**config.mk**
```make
export PLATFORM = asap7
export DESIGN_NAME = instr_encoder
export DESIGN_NICKNAME = d
export VERILOG_FILES = /design/src/rtl/isa_pkg.sv /design/src/rtl/instr_fifo.sv /design/src/rtl/instr_encoder.sv
export SDC_FILE = /design/constraint.sdc
export NUM_CORES = 1
export LEC_CHECK = 0
export BUFFER_PORTS_ARGS = -buffer_cell BUFx4_ASAP7_75t_R
export CORE_MARGIN = 1
export CORE_UTILIZATION = 55
export CORNER = TC
export DETAILED_ROUTE_END_ITERATION = 10
export PLACE_DENSITY = 0.78
export SYNTH_ARGS = -nofsm -noshare
export SYNTH_HDL_FRONTEND = slang
export SYNTH_SLANG_ARGS = --single-unit
```
**constraint.sdc**
```tcl
# times in ps, capacitances in fF
create_clock -name clk -period 520 [get_ports clk]
set_input_delay 52 -clock clk [delete_from_list [all_inputs] [get_ports clk]]
set_output_delay 52 -clock clk [all_outputs]
set_load 2 [all_outputs]
```
**src/rtl/isa_pkg.sv**
```systemverilog
// isa_pkg: class ISA definitions shared by the instruction encoder.
// Holds class codes, opcode constants, field bit positions and the
// combinational encode function that packs request fields into a 32-bit word
// and flags requests that have no legal encoding.
package isa_pkg;

  typedef enum logic [1:0] {
    CLS_DATA_IMM = 2'b00,
    CLS_DATA_REG = 2'b01,
    CLS_LDST     = 2'b10,
    CLS_SYS      = 2'b11
  } cls_e;

  // Data opcodes (classes 00/01)
  localparam logic [4:0] OP_MOV  = 5'b00000;
  localparam logic [4:0] OP_MOVT = 5'b00001;
  localparam logic [4:0] OP_CLR  = 5'b00010;
  localparam logic [4:0] OP_SET  = 5'b00011;
  localparam logic [4:0] OP_LSL  = 5'b00100;
  localparam logic [4:0] OP_LSR  = 5'b00101;
  localparam logic [4:0] OP_ADD  = 5'b10001;
  localparam logic [4:0] OP_SUB  = 5'b10010;
  localparam logic [4:0] OP_AND  = 5'b10011;
  localparam logic [4:0] OP_OR   = 5'b10100;
  localparam logic [4:0] OP_XOR  = 5'b10101;
  localparam logic [4:0] OP_NOT  = 5'b10110;
  localparam logic [4:0] OP_ADDS = 5'b11001;
  localparam logic [4:0] OP_SUBS = 5'b11010;
  localparam logic [4:0] OP_ANDS = 5'b11011;
  localparam logic [4:0] OP_ORS  = 5'b11100;
  localparam logic [4:0] OP_XORS = 5'b11101;

  // System/branch opcodes (class 11)
  localparam logic [4:0] OP_B     = 5'b00000;
  localparam logic [4:0] OP_BCOND = 5'b00001;
  localparam logic [4:0] OP_BR    = 5'b00010;
  localparam logic [4:0] OP_NOP   = 5'b00100;
  localparam logic [4:0] OP_HALT  = 5'b01000;

  // Field LSB positions within the instruction word
  localparam int unsigned CLS_LSB  = 30;
  localparam int unsigned OPC_LSB  = 25;
  localparam int unsigned DEST_LSB = 22;
  localparam int unsigned OP1_LSB  = 19;
  localparam int unsigned OP2_LSB  = 16;
  localparam int unsigned COND_LSB = 21;

  typedef struct packed {
    logic        legal;
    logic [31:0] word;
  } enc_t;

  function automatic enc_t encode(
    input logic [1:0]  cls,
    input logic [4:0]  opc,
    input logic [2:0]  dest,
    input logic [2:0]  op1,
    input logic [2:0]  op2,
    input logic [3:0]  cond,
    input logic [15:0] imm
  );
    enc_t r;
    r.legal = 1'b0;
    r.word  = '0;
    r.word[CLS_LSB +: 2] = cls;
    case (cls)
      CLS_DATA_IMM: begin
        r.legal = opc inside {[OP_MOV:OP_LSR], [OP_ADD:OP_XOR], [OP_ADDS:OP_XORS]};
        r.word[OPC_LSB +: 5]  = opc;
        r.word[DEST_LSB +: 3] = dest;
        r.word[OP1_LSB +: 3]  = op1;
        r.word[15:0]          = imm;
      end
      CLS_DATA_REG: begin
        r.legal = opc inside {[OP_ADD:OP_NOT], [OP_ADDS:OP_XORS]};
        r.word[OPC_LSB +: 5]  = opc;
        r.word[DEST_LSB +: 3] = dest;
        r.word[OP1_LSB +: 3]  = op1;
        // NOT is unary: operand-2 slot stays zero
        if (opc != OP_NOT) r.word[OP2_LSB +: 3] = op2;
      end
      CLS_LDST: begin
        r.legal = (opc[4:1] == 4'b0000);
        r.word[OPC_LSB]       = opc[0];
        r.word[DEST_LSB +: 3] = dest;
        r.word[OP1_LSB +: 3]  = op1;
        r.word[15:0]          = imm;
      end
      default: begin
        r.legal = !opc[4] && (opc inside {OP_B, OP_BCOND, OP_BR, OP_NOP, OP_HALT});
        r.word[OPC_LSB +: 4] = opc[3:0];
        case (opc)
          OP_B:     r.word[15:0] = imm;
          OP_BCOND: begin
            r.word[COND_LSB +: 4] = cond;
            r.word[15:0]          = imm;
          end
          OP_BR:    r.word[OP1_LSB +: 3] = op1;
          default:  ;
        endcase
      end
    endcase
    return r;
  endfunction

endpackage

```
**src/rtl/instr_fifo.sv**
```systemverilog
// instr_fifo: DEPTH x WIDTH synchronous FIFO, asynchronous active-high reset.
// Ports: clk, rst; push/wdata write side (ignored when full);
// pop/rdata read side (rdata is the head entry, 0 when empty);
// full, empty flags; one_left is high when exactly one entry is held.
module instr_fifo #(
  parameter int unsigned DEPTH = 4,
  parameter int unsigned WIDTH = 32
) (
  input  logic             clk,
  input  logic             rst,
  input  logic             push,
  input  logic [WIDTH-1:0] wdata,
  input  logic             pop,
  output logic [WIDTH-1:0] rdata,
  output logic             full,
  output logic             empty,
  output logic             one_left
);

  localparam int unsigned PTR_W = $clog2(DEPTH);
  localparam logic [PTR_W:0] FULL_CNT = (PTR_W+1)'(DEPTH);

  logic [WIDTH-1:0] mem [DEPTH];
  logic [PTR_W-1:0] wr_ptr, rd_ptr;
  logic [PTR_W:0]   cnt;
  logic             push_ok, pop_ok;

  assign full     = (cnt == FULL_CNT);
  assign empty    = (cnt == '0);
  assign one_left = (cnt == (PTR_W+1)'(1));
  assign push_ok  = push && !full;
  assign pop_ok   = pop && !empty;
  assign rdata    = empty ? '0 : mem[rd_ptr];

  always_ff @(posedge clk or posedge rst) begin
    if (rst) begin
      wr_ptr <= '0;
      rd_ptr <= '0;
      cnt    <= '0;
      for (int unsigned i = 0; i < DEPTH; i++) mem[i] <= '0;
    end else begin
      if (push_ok) begin
        mem[wr_ptr] <= wdata;
        wr_ptr      <= wr_ptr + PTR_W'(1);
      end
      if (pop_ok) rd_ptr <= rd_ptr + PTR_W'(1);
      case ({push_ok, pop_ok})
        2'b10:   cnt <= cnt + (PTR_W+1)'(1);
        2'b01:   cnt <= cnt - (PTR_W+1)'(1);
        default: ;
      endcase
    end
  end

endmodule

```
**src/rtl/instr_encoder.sv**
```systemverilog
// instr_encoder: packs field-level instruction requests into 32-bit ISA words,
// buffers them in a FIFO and streams them to instruction memory at an
// auto-incrementing word address.
// Ports: clk, rst (async, active-high); in_valid/in_ready request handshake with
// in_class, in_opcode, in_dest, in_op1, in_op2, in_cond, in_imm fields;
// addr_load/addr_base reload the write address; mem_we/mem_ready/mem_addr/
// mem_wdata memory write port; err_illegal pulse and saturating err_count for
// illegal requests; done pulses once a HALT word has been written.
module instr_encoder
  import isa_pkg::*;
#(
  parameter int unsigned DEPTH  = 4,
  parameter int unsigned ADDR_W = 10
) (
  input  logic              clk,
  input  logic              rst,
  input  logic              in_valid,
  output logic              in_ready,
  input  logic [1:0]        in_class,
  input  logic [4:0]        in_opcode,
  input  logic [2:0]        in_dest,
  input  logic [2:0]        in_op1,
  input  logic [2:0]        in_op2,
  input  logic [3:0]        in_cond,
  input  logic [15:0]       in_imm,
  input  logic              addr_load,
  input  logic [ADDR_W-1:0] addr_base,
  output logic              mem_we,
  input  logic              mem_ready,
  output logic [ADDR_W-1:0] mem_addr,
  output logic [31:0]       mem_wdata,
  output logic              err_illegal,
  output logic [7:0]        err_count,
  output logic              done
);

  typedef enum logic {RUN, DRAIN} state_e;

  state_e state;
  enc_t   enc;
  logic   accept, push, pop, full, empty, one_left, is_halt;

  assign enc      = encode(in_class, in_opcode, in_dest, in_op1, in_op2, in_cond, in_imm);
  assign in_ready = (state == RUN) && !full;
  assign accept   = in_valid && in_ready;
  assign push     = accept && enc.legal;
  assign mem_we   = !empty;
  assign pop      = mem_we && mem_ready;
  assign is_halt  = (in_class == CLS_SYS) && (in_opcode == OP_HALT);

  instr_fifo #(
    .DEPTH(DEPTH),
    .WIDTH(32)
  ) u_fifo (
    .clk      (clk),
    .rst      (rst),
    .push     (push),
    .wdata    (enc.word),
    .pop      (pop),
    .rdata    (mem_wdata),
    .full     (full),
    .empty    (empty),
    .one_left (one_left)
  );

  always_ff @(posedge clk or posedge rst) begin
    if (rst) begin
      state       <= RUN;
      mem_addr    <= '0;
      err_illegal <= 1'b0;
      err_count   <= '0;
      done        <= 1'b0;
    end else begin
      err_illegal <= accept && !enc.legal;
      if (err_illegal && (err_count != 8'hFF)) err_count <= err_count + 8'd1;

      if (addr_load)  mem_addr <= addr_base;
      else if (pop)   mem_addr <= mem_addr + ADDR_W'(1);

      done <= 1'b0;
      case (state)
        RUN:   if (push && is_halt) state <= DRAIN;
        // No pushes happen in DRAIN, so the HALT is the last queued entry.
        DRAIN: if (pop && one_left) begin
          done  <= 1'b1;
          state <= RUN;
        end
        default: state <= RUN;
      endcase
    end
  end

endmodule
```
=== Word-level counts from Yosys, hierarchy flattened ===
Cells that the tools add are included.

* Register bits after elaboration: 156
* Input port bits: 51
* Output and inout port bits: 54
* Word-level logic and storage cells: 104

* $add $sub $neg: 6
* Order comparisons: 10
* Equal/unequal tests: 13
* Muxes and demuxes: 26
* Bitwise gates (word level): 3
* Reductions and logical operators: 34

{| class="wikitable"
|+ Operators with widths
! operator !! number
|-
| 128-bit bitwise mux || 1
|-
| 32-bit two-way mux || 4
|-
| 32-bit binary-select mux with 2-bit select || 1
|-
| 32-bit demux with 2-bit select || 1
|-
| 16-bit case mux with 2 select lines || 1
|-
| 10-bit two-way mux || 2
|-
| 1-bit logical AND || 17
|-
| 16-bit two-way mux || 1
|-
| 5-bit <= comparator (second input constant) || 3
|-
| 3-bit two-way mux || 4
|-
| 10-bit by 1-bit adder with 10-bit output (second input constant) || 1
|-
| 5-bit greater-or-equal comparator (second input constant) || 2
|-
| 8-bit by 1-bit adder with 8-bit output (second input constant) || 1
|-
| 8-bit inequality test (second input constant) || 1
|-
| 2-bit == test (second input constant) || 3
|-
| 3-bit greater-or-equal comparator (second input constant) || 2
|-
| 6-bit two-way mux || 1
|-
| 2-bit NOT with 3-bit output || 2
|-
| 3-bit case mux with 2 select lines || 1
|-
| 2-bit nonzero test || 3
|-
| 2-bit OR reduction || 3
|-
| 5-bit by 1-bit == test with 1-bit output (second input constant) || 1
|-
| 5-bit by 2-bit == test with 1-bit output (second input constant) || 1
|-
| 5-bit by 3-bit == test with 1-bit output (second input constant) || 1
|-
| 24 further kinds || 34
|}

=== Logic depth before layout (Yosys ltp) ===
Gate-level depths: netlist of run 1.

* Word-level depth: 8
* Gate-level depth with buffers: 9
* Gate-level depth less buffers: 7

=== By module ===
From an unflattened synthesis of run 1, not the netlist that was laid out.

* Cell total of the unflattened synthesis: 944
* Area total of the unflattened synthesis: 129.864 sq um

{| class="wikitable"
|+ By module, submodules not included
! module !! instances !! cells an instance !! area each (sq um) !! seq. area each (sq um)
|-
| instr_fifo || 1 || 761 || 107.236 || 51.176
|-
| instr_encoder || 1 || 183 || 22.628 || 7.961
|}

=== Worst setup path before layout of run 1 ===
Ideal clock, no wire load.

* Path kind: input port to flip-flop
* From: in in_class[0]
* To: reg u_fifo.mem[14] (netlist name)
* Library setup time: 18.8 ps
* Arrival time: 285.0 ps
* Required time: 501.2 ps
* Path slack: 216.2 ps
* Stages: 9
* Path buffers: 3
* Cell sequence: BUFx3 INVx1 OA211x2 OAI21x1 AND4x1 BUFx3 BUFx3 AND2x2 AO21x2

* Word-level cells in the longest chain between the ends: 4
* Elaborated cells between the ends (all ways): 9
* Classes of those cells: eq/ne: 2; mux: 3; reduce/logical: 4

{| class="wikitable"
|+ Ends and longest elaborated chain
! element !! line !! RTL
|-
| start, declared || instr_encoder.sv:19 || <nowiki>input logic [1:0] in_class,</nowiki>
|-
| 2-bit == test (tied with other cells) || isa_pkg.sv:66 || <nowiki>case (cls)</nowiki>
|-
| 2-bit OR reduction (no source line) / 1-bit case mux with 3 select lines (equally long branches) || n/a ||
|-
| 16-bit case mux with 2 select lines / 1-bit logical AND (equally long branches) || isa_pkg.sv:66, instr_encoder.sv:46 ||
|-
| 128-bit bitwise mux / 1-bit logical AND (equally long branches) || instr_fifo.sv:43, instr_fifo.sv:31 ||
|-
| end signal, assigned by index || instr_fifo.sv:43 || <nowiki>mem[wr_ptr] <= wdata;</nowiki>
|-
| end, declared || instr_fifo.sv:23 || <nowiki>logic [WIDTH-1:0] mem [DEPTH];</nowiki>
|}

Several ways; a longest one is shown, not always the timed one.
A chain may end at the register's enable or synchronous reset.

=== Final worst setup path of run 1 ===
* From: reg u_fifo.rd_ptr[0]
* To: out mem_wdata[25]

* Word-level cells in the longest chain between the ends: 5

{| class="wikitable"
|+ Ends and longest elaborated chain
! element !! line !! RTL
|-
| start, declared || instr_fifo.sv:24 || <nowiki>logic [PTR_W-1:0] wr_ptr, rd_ptr;</nowiki>
|-
| start signal, assigned || instr_fifo.sv:46 || <nowiki>if (pop_ok) rd_ptr <= rd_ptr + PTR_W'(1);</nowiki>
|-
| 2-bit NOT with 3-bit output (not written as such) || instr_fifo.sv:33 || <nowiki>assign rdata = empty ? '0 : mem[rd_ptr];</nowiki>
|-
| 32-bit binary-select mux with 2-bit select || instr_fifo.sv:33 ||
|-
| 32-bit two-way mux (not written as such) (2 in a row) || instr_fifo.sv:33 ||
|-
| 32-bit two-way mux || instr_fifo.sv:33 ||
|-
| end, declared || instr_encoder.sv:31 || <nowiki>output logic [31:0] mem_wdata,</nowiki>
|}

Every way passes these cells. The select of a mux whose other input is x is not followed.

==> results of run 1 <==
==> state kept, by name, summed over array words and instances (netlist names) <==
name and cells:
u_fifo.mem 128, u_fifo.rd_ptr 2, mem_addr 10, state 1
u_fifo.cnt 3, err_count 8, err_illegal 1, done 1
u_fifo.wr_ptr 2
==> cells in the final DEF (no fill, tap or decap), drive strengths merged, types with 13 or more instances in the layout <==
| cell type | instances |
|---|---|
| TIEHI | 156 |
| DFFASRHQN | 156 |
| NAND2 | 147 |
| INV | 115 |
| OA211 | 66 |
| AND3 | 14 |
| AND2 | 83 |
| AO21 | 65 |
| BUF | 146 |
| XNOR2 | 15 |
| OR3 | 13 |
| OA21 | 114 |
==> how the worst max path moves through the flow <==
stage                                             from                           to  slack [ps]  depth (start not counted)
after detailed placement                   in_class[1]  u_fifo.mem[107]$_DFFE_PP0P_         131                          8
final                     u_fifo.rd_ptr[0]$_DFFE_PP0P_                mem_wdata[25]         -14                          4
after global placement                     in_class[1]  u_fifo.mem[107]$_DFFE_PP0P_         136                          8
after CTS                 u_fifo.rd_ptr[1]$_DFFE_PP0P_                mem_wdata[28]          86                          4
after floorplan                                    rst               done$_DFF_PP0_          44                          1
after global routing      u_fifo.rd_ptr[1]$_DFFE_PP0P_                mem_wdata[28]          71                          4
==> routing by layer <==
metal,global-route usage [%],wire length [microns]
M5,2.753,65
M3,20.89,1210
M2,24.50,875
M6,0,0
M4,3.274,266
M7,0,0
==> Yosys cell counts, types with 3 or more instances <==
cell type      n
NOR2x1         3
BUFx6f         9
OA211x2       66
AO21x2        25
DFFASRHQNx1  156
OR3x1         13
INVx1        103
OAI21x1        4
AND2x2        83
BUFx2         34
AOI21x1        9
AO21x1        40
AND3x1        14
NAND2x1      146
OR2x2         11
OR4x1         11
BUFx3         12
OA21x2       114
XNOR2x2       14
==> logic make-up after synthesis <==
group / Yosys count
and+or+nand+nor: 288
xor gates and xnor gates: 16
AOI/OAI and AO/OA: 261
DFF: 156
buffers and inverters: 161
other: 1
adders and majority gates: 1
==> per-stage QoR <==
| step | TNS [ps] | power [uW] | utilization (%) | instances | setup slack [ps] |
|---|---|---|---|---|---|
| 3_5_place_dp | 0 | 1550 | 63.46 | 1208 | 130.7 |
| 5_1_grt | 0 | 1930 | 66.23 | 1250 | 71.30 |
| 2_1_floorplan | 0 | 1341 | - | 1039 | 44.32 |
| 3_3_place_gp | 0 | 1542 | 63.46 | 1208 | 136.3 |
| 4_1_cts | 0 | 1874 | 66.16 | 1248 | 86.45 |
| 6_report | -87.52 | 1875 | 66.23 | 1250 | -13.71 |
==> area by class of cell <==
cell class | count | share of cell area (%)
clock buffer | 20 | 2.696
clock inverter | 12 | 0.9876
inverter | 104 | 3.121
multi-input combinational | 566 | 37.75
sequential | 156 | 40.06
tap | 110 | 2.173
tie | 156 | 4.622
timing repair buffer | 126 | 8.592
==> where the power goes <==
group          leakage (uW)  internal, uW  switching, uW
sequential           0.0271           540           97.3
combinational        0.0743           524            387
clock               0.00753           173            153
==> critical path: cells and delay by family (launching register included) <==
kind | cells | cell delay (ps)
flops | 1 | 65
compound gates | 2 | 131
buf+inv | 2 | 64
==> repair_timing <==
action	4_1_cts	5_1_grt
endpoints found under the setup margin	0	0
hold buffers	8	2
endpoints found under the hold margin	5	5
resized for setup	0	0
==> impl_metrics.toml, run 1 <==
[clocking]
cts_buffers = 17
cts-root-buf = "BUFx4"
post-cts-setup-buffers = 0
cts_tree = "built"
clkSinkCount = 156
clk_pin_slew_worst_paths_ps = 16
cts_max_level = 4
clock_path_buffers = 2
clk_latency_ps = 85

[synthesis]
async_flop_share_pct = 100.0
ys.flop_type = "DFFASRHQNx1"
netlist_top_cells_area = "DFFASRHQNx1 47%, NAND2x1 10%, OA21x2 9.3%"
syn_inst = 884
ys_ff_latch = 156
synth_comb_area_leader = "compound AO/OA/AOI/OAI gates"
yosysWarnings = 1
ys_seq_area_share_pct = 47.42
synth-compound-area-share_pct = 21.95
synth_xor_area_share_pct = 2.069
synthAdderAreaFrac_pct = 0.1052
yosys.cell_types.count = 36
synth_top_area_share_pct = 47.42
avgSynthCellArea_sq_um = 0.1411
yosysTopAreaCell = "DFFASRHQNx1"
synth_area_sq_um = 124.7
synthSimpleGateAreaFrac_pct = 20.58

[floorplanning]
dieWidth_microns = 17.06
core.rowCount = 55
start_util_pct = 55.94
coreArea_sq_um = 222.9
die_h_microns = 17.06
ios = 105
dieArea_sq_um = 290.9

[sta]
finalMaxSlewViolations = 76
clock_skew_ps = 5.269
tightest_slew_ps = 450.2
relSlewSlack_pct = -40.69
finalCriticalPeriod_ps = 533.7
fmax_mhz = 1874
fin_crit_sh_pct = 102.6
hold_slack_ps = 6.715
hold_viol = 0
setup_viol = 10
rsz0062_at_grt = "false"
final.setup.worst_slack_ps = -13.71

[worst_hold_path]
min_path_cells = 2
hold_end = "u_fifo.mem[94]$_DFFE_PP0P_"
min_path_type = "in2reg"
hp-start = "in_class[0]"

[setup_path]
crit_required_ps = 468
critical_path_arrival_ps = 482
cp_slowest_cell = "OA211x2"
rr_worst_depth = 7
timing.rr.end = "u_fifo.mem[114]$_DFFE_PP0P_"
critPathLaunchType = "flop"
path_cells = "BUFx6f > OA211x2 > OA21x2 > BUFx4"
r2r_start = "u_fifo.cnt[0]$_DFFE_PP0P_"
endpoint_kind = "primary output"
path_max_fanout = 114
cpPeakStageDelay_ps = 104
rrSetupSlack_ps = 136
worst-setup-path-type = "reg2out"

[flow_run]
maxCapViolCount = 0

[route]
drc = 0
vias_per_cell = 6.878
wl_microns = 2418
num_vias = 8597
drt_first_pass_iters = 4
drt_iter0_markers = 245
avgRoutedWirePerCell_microns = 1.934
ant_nets = 0

[placed_design]
hpwl_microns = 1547
place_congestion = 0.5507
place_area_sq_um = 141.5
io_buffers = 104

[grt]
gr-total-overflow = 0
track_usage_pct = 10.45
grt_max_degree = 115
grt_pass1_vias = 7931
grt_first_pass_wirelength_microns = 3875

[run_status]
violations = "max-slew violations, negative setup slack"
outcome = "finished, violations left"

[layout]
layout-drive-gt1-share_pct = 41.93
syn_to_final_growth_pct = 18.39
antenna_cells = 0
n_fill_cell = 1190
layout.nets = 1178
seqCellArea_sq_um = 59.14
final_cell_area_sq_um = 147.6
multi_input_area_sq_um = 55.74

[power]
p_leak_uw = 0.1089
p_per_area_nw_per_um2 = 12700
ir_worst_vdd_mv = 3.668
(Power assumes the default switching activity.)
==> inputs of run 2 (changes only) <==
==> constraint.sdc (replaced) <==
# times in ps, capacitances in fF
create_clock -name clk -period 520 [get_ports clk]
set_input_delay 78 -clock clk [delete_from_list [all_inputs] [get_ports clk]]
set_output_delay 78 -clock clk [all_outputs]
set_load 2 [all_outputs]
==> impl_metrics.toml, run 2 (synthesized netlist as in run 1, its figures left out) <==
[power]
switchingPower_uw = 619.7
p_leak_uw = 0.1087
p_int_uw = 1265
swShare_pct = 32.87
p_clk_share_pct = 18.3
combinationalPowerShare_pct = 47.9
power_frac_seq_pct = 33.8
ir_worst_vdd_mv = 4.018
p_per_area_nw_per_um2 = 12820
finalPower_uw = 1885

[sta]
tightest_slew_ps = 224.5
final.setup.worst_slack_ps = 70.99
fmax_mhz = 2227
finalCriticalPeriod_ps = 449.0
hold_slack_ps = 20.14
setup_tns_ps = 0
finalMaxSlewViolations = 0
relSlewSlack_pct = 29.86
setup_viol = 0
rsz0062_at_grt = "false"
clock_skew_ps = 5.744
fin_crit_sh_pct = 86.35
hold_viol = 0

[placed_design]
place_ws_ps = 115.7
hpwl_microns = 1580
place_congestion = 0.5446
place_area_sq_um = 141.4
io_buffers = 104

[route]
vias_per_cell = 6.891
avgRoutedWirePerCell_microns = 1.948
wl_microns = 2416
num_vias = 8545
drt_iter0_markers = 256
drc = 0
ant_nets = 0
drt_first_pass_iters = 4

[flow_run]
maxCapViolCount = 0

[setup_path]
rr_worst_depth = 7
critical_path_arrival_ps = 371
timing.rr.end = "mem_addr[9]$_DFFE_PP0P_"
rrSetupSlack_ps = 119
crit_required_ps = 442
worst-setup-path-type = "reg2out"
path_max_fanout = 104
endpoint_kind = "primary output"
r2r_start = "u_fifo.cnt[2]$_DFFE_PP0P_"
critPathLaunchType = "flop"

[clocking]
cts-root-buf = "BUFx4"
cts_buffers = 17
clk_latency_ps = 85
clk_pin_slew_worst_paths_ps = 16
clock_path_buffers = 2
cts_tree = "built"
cts_hold_buf = 0
post-cts-setup-buffers = 0
clkSinkCount = 156
ctsResizeCount = 0
cts_max_level = 4

[worst_hold_path]
hp-start = "addr_base[3]"
min_path_type = "in2reg"
hold_end = "mem_addr[3]$_DFFE_PP0P_"
min_path_cells = 2

[layout]
layout.nets = 1168
final_cell_mix = "156 x DFFASRHQNx1, 156 x TIEHIx1, 146 x NAND2x1"
layout-drive-gt1-share_pct = 41.42
top_register = "u_fifo.mem"
antenna_cells = 0
largest_reg_flops = 128
top_regs = "u_fifo.mem (128), mem_addr (10), err_count (8)"
syn_to_final_growth_pct = 17.95
final_cell_area_sq_um = 147.1

[floorplanning]
dieWidth_microns = 17.06
ios = 105
dieArea_sq_um = 290.9
coreArea_sq_um = 222.9
die_h_microns = 17.06
core.rowCount = 55
start_util_pct = 55.94

[run_status]
outcome = "finished clean"

[grt]
grt_max_degree = 105
grt_first_pass_wirelength_microns = 3883
track_usage_pct = 10.45
gr-total-overflow = 0
grt_pass1_vias = 8040
run 2: cell count changes in the layout (fill, tap and decap cells not counted), sizes merged:
| cell | delta |
|---|---|
| BUF | -3 |
| CKINVDC | -1 |
| INV | -6 |
run 2: area by class of cell:
cell class                      instances  area, sq um
Multi-Input combinational cell        566        55.74
Tie cell                              156        6.823
Fill cell                            1173        75.85
Clock inverter                          5       0.4520
Sequential cell                       156        59.14
Inverter                              104        4.607
Tap cell                              110        3.208
Timing Repair Buffer                  116        11.90
Clock buffer                           27        5.220
run 2: worst max-delay path by stage:
stage | end | depth (start not counted) | slack, ps | startpoint
final | mem_wdata[25] | 4 | 71 | u_fifo.rd_ptr[0]$_DFFE_PP0P_
after global routing | mem_wdata[27] | 4 | 70 | u_fifo.cnt[2]$_DFFE_PP0P_
after CTS | mem_wdata[28] | 4 | 85 | u_fifo.cnt[2]$_DFFE_PP0P_
after detailed placement | u_fifo.mem[29]$_DFFE_PP0P_ | 8 | 116 | in_opcode[0]
after global placement | u_fifo.mem[106]$_DFFE_PP0P_ | 8 | 120 | in_class[1]
after floorplan | done$_DFF_PP0_ | 1 | 18 | rst
run 2: worst max-delay path, stage by stage (launching register included):
cell	delay, ps
DFFASRHQNx1	65
BUFx6f	55
OA211x2	69
OA21x2	26
BUFx4	27
run 2: per-layer routing:
| metal | wire length (microns) | vias up | track usage, % |
|---|---|---|---|
| M1 | - | 3202 | - |
| M2 | 880 | 4727 | 24.51 |
| M3 | 1175 | 541 | 20.73 |
| M4 | 286 | 75 | 3.356 |
| M5 | 74 | 0 | 2.823 |
| M6 | 0 | 0 | 0 |
| M7 | 0 | - | 0 |
run 2: per-stage QoR:
| step | instances | utilization, % |
|---|---|---|
| 2_1_floorplan | 1039 | - |
| 3_3_place_gp | 1208 | 63.43 |
| 3_5_place_dp | 1208 | 63.43 |
| 4_1_cts | 1240 | 65.98 |
| 5_1_grt | 1240 | 65.98 |
| 6_report | 1240 | 65.98 |
run 2: power by group through the flow:
stage | combinational, uW | sequential [uW] | clock [uW]
finish | 902 | 638 | 345
CTS | 907 | 638 | 348
floorplan | 704 | 637 | 0
global placement | 898 | 643 | 0
detailed placement | 904 | 645 | 0
global route | 943 | 646 | 359
==> inputs of run 3 (changes only) <==
--- a/config.mk
+++ b/config.mk
@@ -11,6 +11,7 @@
 export CORNER = TC
 export DETAILED_ROUTE_END_ITERATION = 10
 export PLACE_DENSITY = 0.78
+export RECOVER_POWER = 100
 export SYNTH_ARGS = -nofsm -noshare
 export SYNTH_HDL_FRONTEND = slang
 export SYNTH_SLANG_ARGS = --single-unit
==> impl_metrics.toml, run 3 (synthesized netlist as in run 1, its figures left out) <==
[setup_path]
cp_num_buf_inv = 3
cp_top_family = "buffers and inverters"
endpoint_kind = "asynchronous set/reset pin"
worst-setup-path-type = "in2async"
crit_required_ps = 619
path_cells = "BUFx4 > INVx1 > BUFx3"
cpPeakStageDelay_ps = 286
cp_slowest_cell = "INVx1"
path_max_fanout = 83
critPathLaunchType = "input port"
critical_path_arrival_ps = 559

[floorplanning]
dieArea_sq_um = 290.9
coreArea_sq_um = 222.9
die_h_microns = 17.06
core.rowCount = 55
ios = 105
dieWidth_microns = 17.06
start_util_pct = 55.94

[sta]
setup_viol = 0
relSlewSlack_pct = -127.6
rsz0062_at_grt = "false"
clock_skew_ps = 5.504
hold_viol = 0
final.setup.worst_slack_ps = 59.81
finalCriticalPeriod_ps = 460.2
setup_tns_ps = 0
tightest_slew_ps = 728.5
hold_slack_ps = 20.49
fmax_mhz = 2173
finalMaxSlewViolations = 84
fin_crit_sh_pct = 88.50

[route]
wl_microns = 2419
vias_per_cell = 6.894
drt_iter0_markers = 224
avgRoutedWirePerCell_microns = 1.951
drt_first_pass_iters = 4
drc = 0
num_vias = 8548
ant_nets = 0

[layout]
antenna_cells = 0
syn_to_final_growth_pct = 17.69
n_fill_cell = 1182
layout.nets = 1168
final_core_util_pct = 65.83
largest_reg_flops = 128
final_cell_mix = "156 x DFFASRHQNx1, 156 x TIEHIx1, 147 x NAND2x1"
final_cell_area_sq_um = 146.8
top_regs = "u_fifo.mem (128), mem_addr (10), err_count (8)"
top_register = "u_fifo.mem"
layout-drive-gt1-share_pct = 41.15

[run_status]
violations = "max-capacitance violations, max-slew violations"
outcome = "finished, violations left"

[power]
swShare_pct = 32.87
p_int_uw = 1265
combinationalPowerShare_pct = 47.8
p_clk_share_pct = 18.3
ir_worst_vdd_mv = 3.998
p_leak_uw = 0.1078
switchingPower_uw = 619.5
power_frac_seq_pct = 33.9
p_per_area_nw_per_um2 = 12840

[clocking]
clk_latency_ps = 84
cts_buffers = 17
clkSinkCount = 156
cts_max_level = 4
cts-root-buf = "BUFx4"
post-cts-setup-buffers = 0
cts_tree = "built"
cts_hold_buf = 0
clk_pin_slew_worst_paths_ps = 16
clock_path_buffers = 2
ctsResizeCount = 0

[placed_design]
io_buffers = 104
hpwl_microns = 1580
place_ws_ps = 115.7
place_congestion = 0.5446
place_area_sq_um = 141.4

[grt]
grt_max_degree = 105
grt_pass1_vias = 8040
gr-total-overflow = 0
track_usage_pct = 10.45
grt_first_pass_wirelength_microns = 3883

[worst_hold_path]
min_path_type = "in2reg"

[flow_run]
maxCapViolCount = 1
run 3: stage by stage:
step | total power [uW] | cells
floorplan | 1341 | 1039
global placement | 1541 | 1208
detailed placement | 1549 | 1208
CTS | 1893 | 1240
global route | 1948 | 1240
finish | 1885 | 1240
run 3: path summary, 6_finish.rpt:
path | from | end | slack (ps) | cells after the start
max | rst | u_fifo.mem[36]$_DFFE_PP0P_ | 60 | 3
min | addr_base[3] | mem_addr[3]$_DFFE_PP0P_ | 20 | 2
max reg2reg | u_fifo.cnt[0]$_DFFE_PP0P_ | u_fifo.mem[41]$_DFFE_PP0P_ | 64 | 7
min reg2reg | state$_DFF_PP0_ | state$_DFF_PP0_ | 65 | 1
max in group clk | u_fifo.cnt[0]$_DFFE_PP0P_ | u_fifo.mem[41]$_DFFE_PP0P_ | 64 | 7
min in group asynchronous | rst | u_fifo.mem[49]$_DFFE_PP0P_ | 189 | 2
run 3: metal layers:
layer,up-vias,track usage [%],routed length [microns]
M7,-,0,0
M1,3202,-,-
M4,76,3.356,296
M3,542,20.73,1179
M5,0,2.823,74
M6,0,0,0
M2,4728,24.51,869
run 3: power groups by stage:
stage,Combinational [uW],Clock [uW],Sequential [uW]
final,901,345,638
after global routing,942,359,647
after CTS,907,348,638
after detailed placement,904,0,645
after global placement,898,0,643
after floorplan,704,0,637
run 3: cell type report:
type,instances,area (sq um),area share (%)
Sequential cell,156,59.14,40.29
Multi-Input combinational cell,566,55.67,37.93
Timing Repair Buffer,116,11.69,7.967
Tie cell,156,6.823,4.649
Clock buffer,27,5.220,3.557
Inverter,104,4.564,3.109
Tap cell,110,3.208,2.186
Clock inverter,5,0.4520,0.3080
